<file path="src/rtl/uart_rx_fifo.sv">
// UART receive elastic buffer: FWFT FIFO that never stalls the receiver,
// with drop-on-overflow, optional error discard and saturating statistics.
//
// Ports:
//   clk, rst         - clock, synchronous active-high reset
//   s_axis_*         - characters + error flag from the UART receiver
//   m_axis_*         - head-of-FIFO character + error flag to the host
//   count/full/empty - occupancy status derived from registered state
//   overflow_cnt     - characters dropped on full (saturating)
//   error_cnt        - characters received with an error flag (saturating)
//   clear_stats      - one-cycle pulse zeroing both statistics counters
module uart_rx_fifo #(
    parameter int DATA_WIDTH  = 8,
    parameter int DEPTH_LOG2  = 4,
    parameter int DROP_ERRORS = 0
) (
    input  logic                  clk,
    input  logic                  rst,
    input  logic [DATA_WIDTH-1:0] s_axis_tdata,
    input  logic                  s_axis_tvalid,
    output logic                  s_axis_tready,
    input  logic                  s_axis_terror,
    output logic [DATA_WIDTH-1:0] m_axis_tdata,
    output logic                  m_axis_tvalid,
    input  logic                  m_axis_tready,
    output logic                  m_axis_terror,
    output logic [DEPTH_LOG2:0]   count,
    output logic                  full,
    output logic                  empty,
    output logic [15:0]           overflow_cnt,
    output logic [15:0]           error_cnt,
    input  logic                  clear_stats
);

    localparam int DEPTH = 1 << DEPTH_LOG2;
    localparam int PW    = DEPTH_LOG2 + 1;
    localparam logic [PW-1:0] ONE = PW'(1);
    localparam bit DROP = (DROP_ERRORS != 0);

    logic [DATA_WIDTH:0] mem_q [DEPTH];
    logic [PW-1:0]       wr_ptr_q, wr_ptr_d;
    logic [PW-1:0]       rd_ptr_q, rd_ptr_d;
    logic [PW-1:0]       count_q, count_d;
    logic [15:0]         ovf_q, ovf_d;
    logic [15:0]         err_q, err_d;

    logic push_req, pop, eligible, store, ovf_ev, err_ev;
    logic [DATA_WIDTH:0] head;

    // Full/empty come from the pointers only: same address, MSB tells which.
    assign empty = (wr_ptr_q == rd_ptr_q);
    assign full  = (wr_ptr_q[PW-1] != rd_ptr_q[PW-1]) &&
                   (wr_ptr_q[PW-2:0] == rd_ptr_q[PW-2:0]);

    assign s_axis_tready = ~rst;
    assign m_axis_tvalid = ~empty;

    assign push_req = s_axis_tvalid & s_axis_tready;
    assign pop      = m_axis_tvalid & m_axis_tready;
    assign eligible = ~(DROP & s_axis_terror);
    // A pop frees the head slot on this edge, so a full FIFO may still store.
    assign store    = push_req & eligible & (~full | pop);
    assign ovf_ev   = push_req & eligible & full & ~pop;
    assign err_ev   = push_req & s_axis_terror;

    assign head          = mem_q[rd_ptr_q[PW-2:0]];
    assign m_axis_tdata  = head[DATA_WIDTH-1:0];
    assign m_axis_terror = head[DATA_WIDTH];

    assign count        = count_q;
    assign overflow_cnt = ovf_q;
    assign error_cnt    = err_q;

    always_comb begin
        wr_ptr_d = wr_ptr_q;
        rd_ptr_d = rd_ptr_q;
        count_d  = count_q;
        ovf_d    = ovf_q;
        err_d    = err_q;

        if (store) wr_ptr_d = wr_ptr_q + ONE;
        if (pop)   rd_ptr_d = rd_ptr_q + ONE;

        if (store && !pop)      count_d = count_q + ONE;
        else if (pop && !store) count_d = count_q - ONE;

        if (clear_stats)                    ovf_d = '0;
        else if (ovf_ev && ovf_q != 16'hFFFF) ovf_d = ovf_q + 16'd1;

        if (clear_stats)                    err_d = '0;
        else if (err_ev && err_q != 16'hFFFF) err_d = err_q + 16'd1;
    end

    always_ff @(posedge clk) begin
        if (rst) begin
            wr_ptr_q <= '0;
            rd_ptr_q <= '0;
            count_q  <= '0;
            ovf_q    <= '0;
            err_q    <= '0;
        end else begin
            wr_ptr_q <= wr_ptr_d;
            rd_ptr_q <= rd_ptr_d;
            count_q  <= count_d;
            ovf_q    <= ovf_d;
            err_q    <= err_d;
        end
    end

    // Storage is not reset; only the pointers define what is valid.
    always_ff @(posedge clk) begin
        if (store) mem_q[wr_ptr_q[PW-2:0]] <= {s_axis_terror, s_axis_tdata};
    end

endmodule

</file>
<file path="config.mk">
export PLATFORM = ihp-sg13g2
export DESIGN_NAME = uart_rx_fifo
export DESIGN_NICKNAME = d
export VERILOG_FILES = /design/src/rtl/uart_rx_fifo.sv
export SDC_FILE = /design/constraint.sdc
export NUM_CORES = 1
export LEC_CHECK = 0
export ABC_CLOCK_PERIOD_IN_PS = 3500
export BUFFER_PORTS_ARGS = -buffer_cell sg13g2_buf_2
export CORE_ASPECT_RATIO = 1.75
export CORE_MARGIN = 20
export CORE_UTILIZATION = 55
export CTS_BUF_LIST = sg13g2_buf_8
export DETAILED_ROUTE_END_ITERATION = 10
export GPL_ROUTABILITY_DRIVEN = 0
export GPL_TIMING_DRIVEN = 0
export PLACE_DENSITY_LB_ADDON = 0.15
export SLEW_MARGIN = 20
export SYNTH_ARGS = -nofsm -noshare
export SYNTH_HDL_FRONTEND = slang
export SYNTH_SLANG_ARGS = --single-unit
</file>
<file path="constraint.sdc">
create_clock -name clk -period 3.5 [get_ports clk]
set_clock_uncertainty 0.1 [all_clocks]
set_input_delay 0.35 -clock clk [delete_from_list [all_inputs] [get_ports clk]]
set_output_delay 0.35 -clock clk [all_outputs]
set_load 0.005 [all_outputs]
</file>
# After elaboration in Yosys (flattened, before gate mapping)
# Memory sizes are Yosys's and may differ from the RTL's. A register that Yosys moved wholly into a read port is not among the register bits.
# Index checks and enable logic that the tools add are counted.
dict set report op_classes {
  n_eq_ne 5
  n_lt_le_gt_ge 0
  shifts 0
  add_sub_neg 6
  n_mul 0
  bitwise_logic 11
  n_reduce_logical 9
  n_mux 6
  n_div 0
}
# op count
set ops {}
lappend ops {{$add 16x1->16 const B} 2}
lappend ops {{$ne 16x16->1 const B} 2}
lappend ops {{$add 5x1->5 const B} 3}
lappend ops {{$mux 5} 2}
lappend ops {{$mux 4} 2}
lappend ops {{$and 1x1->1} 6}
lappend ops {{$eq 5x5->1} 1}
lappend ops {{$logic_and 1x1->1} 5}
lappend ops {{$sub 5x1->5 const B} 1}
lappend ops {{$eq 4x4->1} 1}
lappend ops {{$not 1->1} 4}
lappend ops {{$logic_not 1->1} 2}
lappend ops {{$mux 1} 2}
lappend ops {{$reduce_bool 2->1} 1}
lappend ops {{$reduce_or 2->1} 1}
lappend ops {{$ne 1x1->1} 1}
lappend ops {{$or 1x1->1} 1}
dict set report totals {
  wordCells 43
  ff_bits 47
  in_bits 14
  latchBits 0
  memories 1
  ramBits 144
  rom_bits 0
  output_inout_bits 50
}
# name words word_bits rd rd_clocked_by_memory_dff wr line
set mem_list {}
lappend mem_list {mem_q 16 9 1 1 1 40} ;# logic [DATA_WIDTH:0] mem_q [DEPTH];

# Depth between registers and ports, before layout
# Gate-level depths: netlist (run 1).
dict set report logic_depth {
  word_depth 9
  ltp_mapped 9
}

# Worst setup path before layout (run 1)
# Ideal clock, no wire load.
dict set report synth_path {
  path_type {register to output}
  start {register with a tool-made name}
  end {output m_axis_tdata[0]}
  setup_slack_ns 1.858
  path_stages_with_launch 5
  arrival_ns 1.192
  required_time_ns 3.050
  path_buffers 2
  cell_sequence {dfrbpq_1 > buf_2 > buf_1 > mux4_1 > mux4_1}
}
# item line
set synth_rtl {}
lappend synth_rtl {{end: declaration} 23} ;# output logic [DATA_WIDTH-1:0] m_axis_tdata,

==> impl_metrics.json, run 1 <==
{
  "maxSlewViolCount": 0,
  "grt_pass1_wl_um": 46360,
  "status": "complete, but fails checks",
  "synth.avg_cell_area_um2": 24.10,
  "wl_metal2_um": 17560,
  "fin_area_mm2": 0.02076,
  "synth_seq_cells": 195,
  "n_antenna_cell": 0,
  "ff2ff_path_depth": 13,
  "max-cap-violations": 0,
  "htree_levels": 5,
  "cts_buffers": 49,
  "grt_start_max_net_pins": 17,
  "vias": 6185,
  "worst_hold_path_type": "primary input to flip-flop",
  "violations": "fanout limit",
  "period_share": 0.7523,
  "fp.coreArea_mm2": 0.03088,
  "yosysWarnings": 1,
  "endpoint_kind": "output pin",
  "ir_drop_uv": 1403,
  "ys_top_cells_by_area": "dfrbpq_1, mux2_1, mux4_1",
  "crit_type": "flip-flop to output pin",
  "n_tap_cell": 0,
  "cts_hold_buf": 0,
  "max-slew-margin-rel": 0.8068,
  "start_util": 0.5620,
  "die-height_um": 275.0,
  "dpl_worst_slack_ns": 1.031,
  "crit_fanout": 8,
  "synth_cell_types": 39,
  "tritoncts": "done",
  "hpwl_um": 23860,
  "synthFlopType": "dfrbpq_1",
  "clock_latency_ns": 0.31,
  "cts_max_path_buffers": 3,
  "fp.dieW_um": 174.3,
  "cts_root_buffer": "buf_8",
  "synth_area_mm2": 0.01735,
  "route.metal4.wl_um": 724,
  "fill_cells": 1433,
  "row_count": 61,
  "vias_per_cell": 5.797,
  "wl_metal3_um": 12320,
  "yosysMostFrequentCell": "dfrbpq_1",
  "grt_usage": 0.08623,
  "finalHoldViolations": 0,
  "syn-instance-count": 720,
  "area_growth_pct": 19.62,
  "nets": 1080,
  "power.density_mw_per_mm2": 263.1,
  "clkSlewWorstSetupHoldPaths_ns": 0.03,
  "grt_pass1_vias": 6551,
  "cts_setup_buffers": 0,
  "dr.pass1.iters": 4,
  "rsz0062_at_grt": "no",
  "fmax_ghz": 0.3798,
  "route.detailed.drc": 0,
  "wl_um": 30600,
  "clock_sinks": 195,
  "crit_required_ns": 3.05,
  "antenna_found_initial": 0,
  "critPathLaunchType": "flip-flop",
  "wl_per_cell_um": 28.68,
  "ant_nets": 0,
  "setup_ws_ns": 0.8670,
  "cts_resized": 0,
  "synthTopCellsByCount": "dfrbpq_1, mux2_1, nor2_1, mux4_1, buf_1",
  "io_buffers": 51,
  "yosysSeqAreaShare": 0.5504,
  "worstHoldPathCells": 2,
  "drive_above_1_share": 0.1434,
  "period_needed_ns": 2.633,
  "grt-ovfl-total": 0,
  "tightest_slew_ns": 0.4844,
  "dpl_cell_area_mm2": 0.01959,
  "arrival_ns": 2.18,
  "p_leak_nw": 755.7,
  "drv_fanout": 1,
  "fp.dieArea_mm2": 0.04793,
  "finalSetupViolations": 0,
  "fin_setup_tns_ns": 0,
  "drt_iter0_drc": 263,
  "synth_top_cell_area_share": 0.5504,
  "yosys.area.top_type": "dfrbpq_1",
  "io_pins": 64
}
==> kinds of logic (layout without fill, tap and decap cells) <==
kind of cell / count (synthesis) / after routing / share of synthesized area
buffers and inverters: 82 / 235 / 0.04579
AOI/OAI and AO/OA: 40 / 40 / 0.02258
muxes: 202 / 202 / 0.2638
xor gates and xnor gates: 24 / 24 / 0.02007
and+or+nand+nor: 176 / 176 / 0.09692
other: 1 / 195 / 0.0004182
DFF: 195 / 195 / 0.5504
==> metrics by stage <==
step / power, mW / cells / hold WS (ns) / util
finish: 5.461 / 1067 / 0.1607 / 0.6723
global route: 5.623 / 1067 / 0.1487 / 0.6723
CTS: 5.481 / 1067 / 0.1509 / 0.6723
detailed placement: 3.835 / 1015 / 0.2075 / 0.6344
global placement: 3.810 / 965 / 0.2025 / 0.6226
floorplan: 3.673 / 914 / 0.1901 / -
==> cell usage in the layout, fill, tap and decap left out, types with 14 or more instances in the layout <==
| cell type | instances |
|---|---|
| a21oi_1 | 16 |
| mux2_1 | 149 |
| nand2_1 | 17 |
| nand4_1 | 14 |
| o21ai_1 | 17 |
| nor2_1 | 49 |
| mux4_1 | 45 |
| buf_8 | 60 |
| dfrbpq_1 | 195 |
| inv_1 | 18 |
| tiehi | 195 |
| buf_2 | 69 |
| buf_1 | 86 |
==> power breakdown <==
| part | switching, mW | internal (mW) |
|---|---|---|
| Combinational | 0.221 | 0.313 |
| Clock | 0.628 | 1.03 |
| Sequential | 0.0573 | 3.21 |
| Total | 0.906 | 4.56 |
==> critical path, cell delays in order (launching register included) <==
cell and delay (ns):
dfrbpq_1 0.17, buf_2 0.09, buf_1 0.30, buf_1 0.24, buf_1 0.43, mux4_1 0.35
mux4_1 0.21, buf_2 0.09
==> cell type report <==
cell class / count / area [µm²] / area share
clock inverters: 3 / 16.33 / 0.0007866
inverters: 15 / 81.65 / 0.003933
tie cells: 195 / 1415 / 0.06817
multi-input cells: 442 / 7000 / 0.3372
repair buffers: 101 / 825.6 / 0.03977
clock buffers: 49 / 1156 / 0.05567
plain buffers: 67 / 713.1 / 0.03435
flip-flops and latches: 195 / 9553 / 0.4601
==> flip-flops by register name, summed over array words and instances, names as in the netlist, named ones only <==
| signal | count |
|---|---|
| wr_ptr_q | 5 |
| rd_ptr_q | 5 |
| count | 5 |
| error_cnt | 16 |
| overflow_cnt | 16 |
| mem_q | 144 |
==> routing by layer <==
metal   track usage  vias to the layer above  share of wire
Metal1            -                     3296              -
Metal4            0                        0          0.024
Metal2       0.2356                     2794           0.57
Metal5            0                        -              0
Metal3       0.1226                       95           0.40
==> path summary, 6_finish.rpt <==
| check | start | endpoint | slack [ns] |
|---|---|---|---|
| max | flip-flop | m_axis_tdata[3] | 0.87 |
| min | s_axis_terror | mem_q[0][8]$_DFFE_PP_ | 0.16 |
| max reg2reg | wr_ptr_q[2]$_SDFFE_PP0P_ | mem_q[5][8]$_DFFE_PP_ | 1.01 |
| min reg2reg | mem_q[13][2]$_DFFE_PP_ | mem_q[13][2]$_DFFE_PP_ | 0.22 |
Note: power is estimated with default switching activity, not from simulation.
==> inputs of run 2 (changes only) <==
- ABC_CLOCK_PERIOD_IN_PS: 3500 -> 2120
- clock period: 3.5 -> 2.12 ns (I/O delays scaled with it)
==> impl_metrics.json, run 2 (synthesis results as in run 1) <==
{
  "drv_fanout": 1,
  "fp.coreArea_mm2": 0.03088,
  "fin_hold_ws_ns": 0.02431,
  "critPathMaxStageDelay_ns": 0.20,
  "rsz0062_at_grt": "no",
  "grt-ovfl-total": 0,
  "arrival_ns": 2.06,
  "die-height_um": 275.0,
  "area_growth_pct": 20.28,
  "htree_levels": 5,
  "power_mw": 9.028,
  "io_buffers": 51,
  "cts_buffers": 49,
  "grt_usage": 0.08631,
  "cp_cell_sequence": "buf_8 > buf_2 > xnor2_1 > nand4_1 > buf_2 > buf_4 > o21ai_1 > buf_8 > buf_4 > or3_2 > buf_8 > buf_4 > mux2_2",
  "antenna_found_initial": 0,
  "maxSlewViolCount": 0,
  "tightest_slew_ns": 0.4491,
  "dpl_worst_slack_ns": -0.3486,
  "hpwl_um": 23860,
  "clkSlewWorstSetupHoldPaths_ns": 0.03,
  "row_count": 61,
  "status": "complete, but fails checks",
  "fill_cells": 1425,
  "power.density_mw_per_mm2": 432.5,
  "route.detailed.drc": 0,
  "ff2ff_path_depth": 13,
  "endpoint_kind": "flip-flop",
  "critPathLaunchType": "flip-flop",
  "drt_iter0_drc": 277,
  "wl_per_cell_um": 28.66,
  "final_util": 0.6760,
  "fmax_ghz": 0.5062,
  "most-common-layout-cells": "dfrbpq_1, tiehi, mux2_1",
  "tritoncts": "done",
  "max-slew-margin-rel": 0.8209,
  "setup_ws_ns": 0.1445,
  "cts_max_path_buffers": 3,
  "cts_root_buffer": "buf_8",
  "largest_reg_flops": 144,
  "fp.dieArea_mm2": 0.04793,
  "nets": 1082,
  "period_share": 0.9319,
  "drive_above_1_share": 0.1637,
  "crit_fanout": 8,
  "p_leak_nw": 752.1,
  "clock_sinks": 195,
  "fp.dieW_um": 174.3,
  "start_util": 0.5620,
  "io_pins": 64,
  "grt_pass1_vias": 6551,
  "finalHoldViolations": 0,
  "max-cap-violations": 0,
  "cts_hold_buf": 0,
  "clock_latency_ns": 0.31,
  "n_tap_cell": 0,
  "wl_um": 30630,
  "vias": 6195,
  "ir_drop_uv": 4268,
  "grt_start_max_net_pins": 17,
  "worstHoldPathCells": 2,
  "fin_setup_tns_ns": 0,
  "dr.pass1.iters": 4,
  "ant_nets": 0,
  "cp_slowest_cell": "mux2_2",
  "vias_per_cell": 5.795,
  "worst_hold_path_type": "primary input to flip-flop",
  "period_needed_ns": 1.976,
  "n_antenna_cell": 0,
  "crit_required_ns": 2.20,
  "crit_type": "flip-flop to flip-flop",
  "finalSetupViolations": 0,
  "grt_pass1_wl_um": 46400,
  "violations": "fanout limit"
}
==> run 2: cell count changes in the layout (fill, tap and decap cells not counted) <==
cell	delta
buf_1	-19
buf_8	+1
buf_2	+12
buf_4	+8
nand2_2	+1
nand2_1	-1
==> run 2: area by class of cell <==
| cell class | instances | area [µm²] | area share |
|---|---|---|---|
| flip-flops and latches | 195 | 9553 | 0.4576 |
| multi-input cells | 442 | 7004 | 0.3355 |
| tie cells | 195 | 1415 | 0.06780 |
| clock buffers | 49 | 1156 | 0.05537 |
| repair buffers | 103 | 934.4 | 0.04476 |
| plain buffers | 67 | 714.9 | 0.03425 |
| inverters | 15 | 81.65 | 0.003911 |
| clock inverters | 3 | 16.33 | 0.0007823 |
==> run 2: power breakdown <==
group	switching, mW	internal (mW)	total (mW)
clock network	1.03	1.70	2.73
logic	0.369	0.530	0.899
registers	0.0950	5.31	5.40
==> run 2: metrics by stage <==
stage	std cells	cell area (µm²)
after floorplan	914	18760
after global placement	965	19230
after detailed placement	1015	19590
after CTS	1068	20810
after global routing	1069	20870
final	1069	20870
==> run 2: timing repair <==
item,CTS,global route
pin swaps,1,4
endpoints found under the setup margin,72,103
setup buffers,1,1
gates resized for setup,20,12
==> run 2: path summary, 6_finish.rpt <==
path,from,to,slack [ns]
max,wr_ptr_q[3]$_SDFFE_PP0P_,mem_q[5][8]$_DFFE_PP_,0.14
min,s_axis_terror,mem_q[0][8]$_DFFE_PP_,0.02
max reg2reg,wr_ptr_q[3]$_SDFFE_PP0P_,mem_q[5][8]$_DFFE_PP_,0.14
min reg2reg,mem_q[13][2]$_DFFE_PP_,mem_q[13][2]$_DFFE_PP_,0.21
==> run 2: critical path, delay by kind of cell (launching register included) <==
family                 cells  cell delay [ns]
multiplexers               1             0.20
flip-flops                 1             0.18
buffers and inverters      8             0.85
AO/OA/AOI/OAI              1             0.17
XOR/XNOR                   1             0.12
AND/OR/NAND/NOR            2             0.22
==> run 2: routing by layer <==
metal	track usage	vias up	routed length (µm)
Metal2	0.2357	2812	17370
Metal5	0	-	0
Metal3	0.1228	84	12350
Metal1	-	3299	-
Metal4	0	0	918
==> inputs of run 3 (changes only) <==
- PLACE_DENSITY: default -> 0.79
- PLACE_DENSITY_LB_ADDON: 0.15 -> default
==> impl_metrics.json, run 3 (synthesis results as in run 1) <==
{
  "critPathMaxStageDelay_ns": 0.25,
  "vias": 6456,
  "finalHoldViolations": 0,
  "tritoncts": "done",
  "p_switching_mw": 1.519,
  "clockPowerShare": 0.301,
  "power_mw": 9.055,
  "sw_frac_of_total": 0.1677,
  "dpl_worst_slack_ns": -0.4436,
  "start_util": 0.5620,
  "fp.dieW_um": 174.3,
  "p_leak_nw": 751.9,
  "intPower_mw": 7.536,
  "n_tap_cell": 0,
  "multiInputGateArea_mm2": 0.007000,
  "row_count": 61,
  "critPathTopFamily": "buffers and inverters",
  "endpoint_kind": "output pin",
  "clock_sinks": 195,
  "io_buffers": 51,
  "fill_cells": 1415,
  "worst_hold_path_type": "primary input to flip-flop",
  "grt_pass1_wl_um": 49770,
  "most-common-layout-cells": "dfrbpq_1, tiehi, mux2_1",
  "cts_hold_buf": 0,
  "htree_levels": 5,
  "ir_drop_uv": 4615,
  "fin_setup_tns_ns": 0,
  "fp.coreArea_mm2": 0.03088,
  "grt_pass1_vias": 6706,
  "drt_iter0_drc": 330,
  "cts_buffers": 49,
  "dr.pass1.iters": 4,
  "rsz0062_at_grt": "no",
  "largest_reg_flops": 144,
  "grt-ovfl-total": 0,
  "period_needed_ns": 2.025,
  "route.detailed.drc": 0,
  "n_antenna_cell": 0,
  "wl_um": 32850,
  "ant_nets": 0,
  "clock_latency_ns": 0.31,
  "status": "complete, but fails checks",
  "grt_start_max_net_pins": 17,
  "crit_fanout": 8,
  "crit_buf_inv": 5,
  "setup_ws_ns": 0.09512,
  "cts_max_path_buffers": 3,
  "max-slew-margin-rel": 0.7786,
  "cts_root_buffer": "buf_8",
  "final_cells": 1070,
  "arrival_ns": 1.71,
  "grt_usage": 0.09330,
  "max-cap-violations": 0,
  "crit_required_ns": 1.81,
  "regArea_mm2": 0.009553,
  "drive_above_1_share": 0.1636,
  "drv_fanout": 1,
  "p_seq_frac": 0.597,
  "route.metal4.wl_um": 1370,
  "fmax_ghz": 0.4939,
  "vias_per_cell": 6.034,
  "wl_per_cell_um": 30.70,
  "cp_slowest_cell": "mux4_1",
  "die-height_um": 275.0,
  "clkSlewWorstSetupHoldPaths_ns": 0.03,
  "finalSetupViolations": 0,
  "comb_power_share": 0.103,
  "hpwl_um": 24470,
  "maxSlewViolCount": 0,
  "tightest_slew_ns": 0.5553,
  "violations": "fanout limit",
  "critPathLaunchType": "flip-flop",
  "antenna_found_initial": 0,
  "nets": 1083,
  "cp_cell_sequence": "buf_1 > buf_4 > buf_2 > buf_8 > mux4_1 > mux4_1 > buf_2",
  "period_share": 0.9551,
  "wl_metal2_um": 19010,
  "wl_metal3_um": 12470,
  "power.density_mw_per_mm2": 433.4,
  "area_growth_pct": 20.41,
  "fp.dieArea_mm2": 0.04793,
  "io_pins": 64,
  "dp_cells": 1015,
  "crit_type": "flip-flop to output pin"
}
-- run 3: cell types whose count changed in the layout (fill, tap and decap cells not counted), sizes merged --
cell,change
buf,+1
-- run 3: area by class of cell --
cell class / instances / share of cell area
timing repair buffer: 104 / 0.04585
inverter: 15 / 0.003907
multi-input combinational: 442 / 0.3350
tie: 195 / 0.06773
sequential: 195 / 0.4572
clock buffer: 49 / 0.05531
clock inverter: 3 / 0.0007815
buffer: 67 / 0.03430
-- run 3: power by group through the flow --
stage | Clock, mW | Sequential (mW) | Combinational (mW)
3_5_place_dp | 0 | 5.44 | 0.909
4_1_cts | 2.75 | 5.40 | 0.927
3_3_place_gp | 0 | 5.43 | 0.864
5_1_grt | 2.88 | 5.42 | 1.00
2_1_floorplan | 0 | 5.41 | 0.656
6_report | 2.72 | 5.40 | 0.930
-- run 3: timing repair --
item,4_1_cts,5_1_grt
setup endpoints to repair,83,62
pin swaps,1,2
resized for setup,25,9
setup buffers,2,1
-- run 3: per-stage QoR --
| stage | hold WS (ns) | utilization | instance area [µm²] |
|---|---|---|---|
| 2_1_floorplan | 0.1901 | - | 18760 |
| 3_3_place_gp | 0.2049 | 0.6226 | 19230 |
| 3_5_place_dp | 0.2095 | 0.6344 | 19590 |
| 4_1_cts | 0.02300 | 0.6752 | 20850 |
| 5_1_grt | 0.02068 | 0.6767 | 20900 |
| 6_report | 0.03587 | 0.6767 | 20900 |
-- run 3: worst reg2reg max path, stage delays in order, from the launching register on --
cell	delay, ns
dfrbpq_1	0.18
buf_8	0.08
buf_4	0.10
xnor2_1	0.11
nand4_1	0.13
buf_2	0.11
buf_4	0.10
o21ai_1	0.12
buf_2	0.11
buf_8	0.07
buf_4	0.11
or3_2	0.10
buf_8	0.07
buf_4	0.15
mux2_2	0.21
-- run 3: path summary, 6_finish.rpt --
kind | startpoint | end | slack, ns | cells past startpoint
hold reg to reg | mem_q[10][5]$_DFFE_PP_ | mem_q[10][5]$_DFFE_PP_ | 0.22 | 1
hold / removal | s_axis_terror | mem_q[2][8]$_DFFE_PP_ | 0.04 | 2
setup reg to reg | wr_ptr_q[2]$_SDFFE_PP0P_ | mem_q[5][2]$_DFFE_PP_ | 0.14 | 14
setup / recovery | flip-flop | m_axis_terror | 0.1 | 7
-- run 3: layer usage --
layer | up-vias | share of wire | GRT usage
Metal5 | - | 0.000061 | 0
Metal4 | 2 | 0.042 | 0.001774
Metal3 | 164 | 0.38 | 0.1249
Metal1 | 3307 | - | -
Metal2 | 2983 | 0.58 | 0.2633
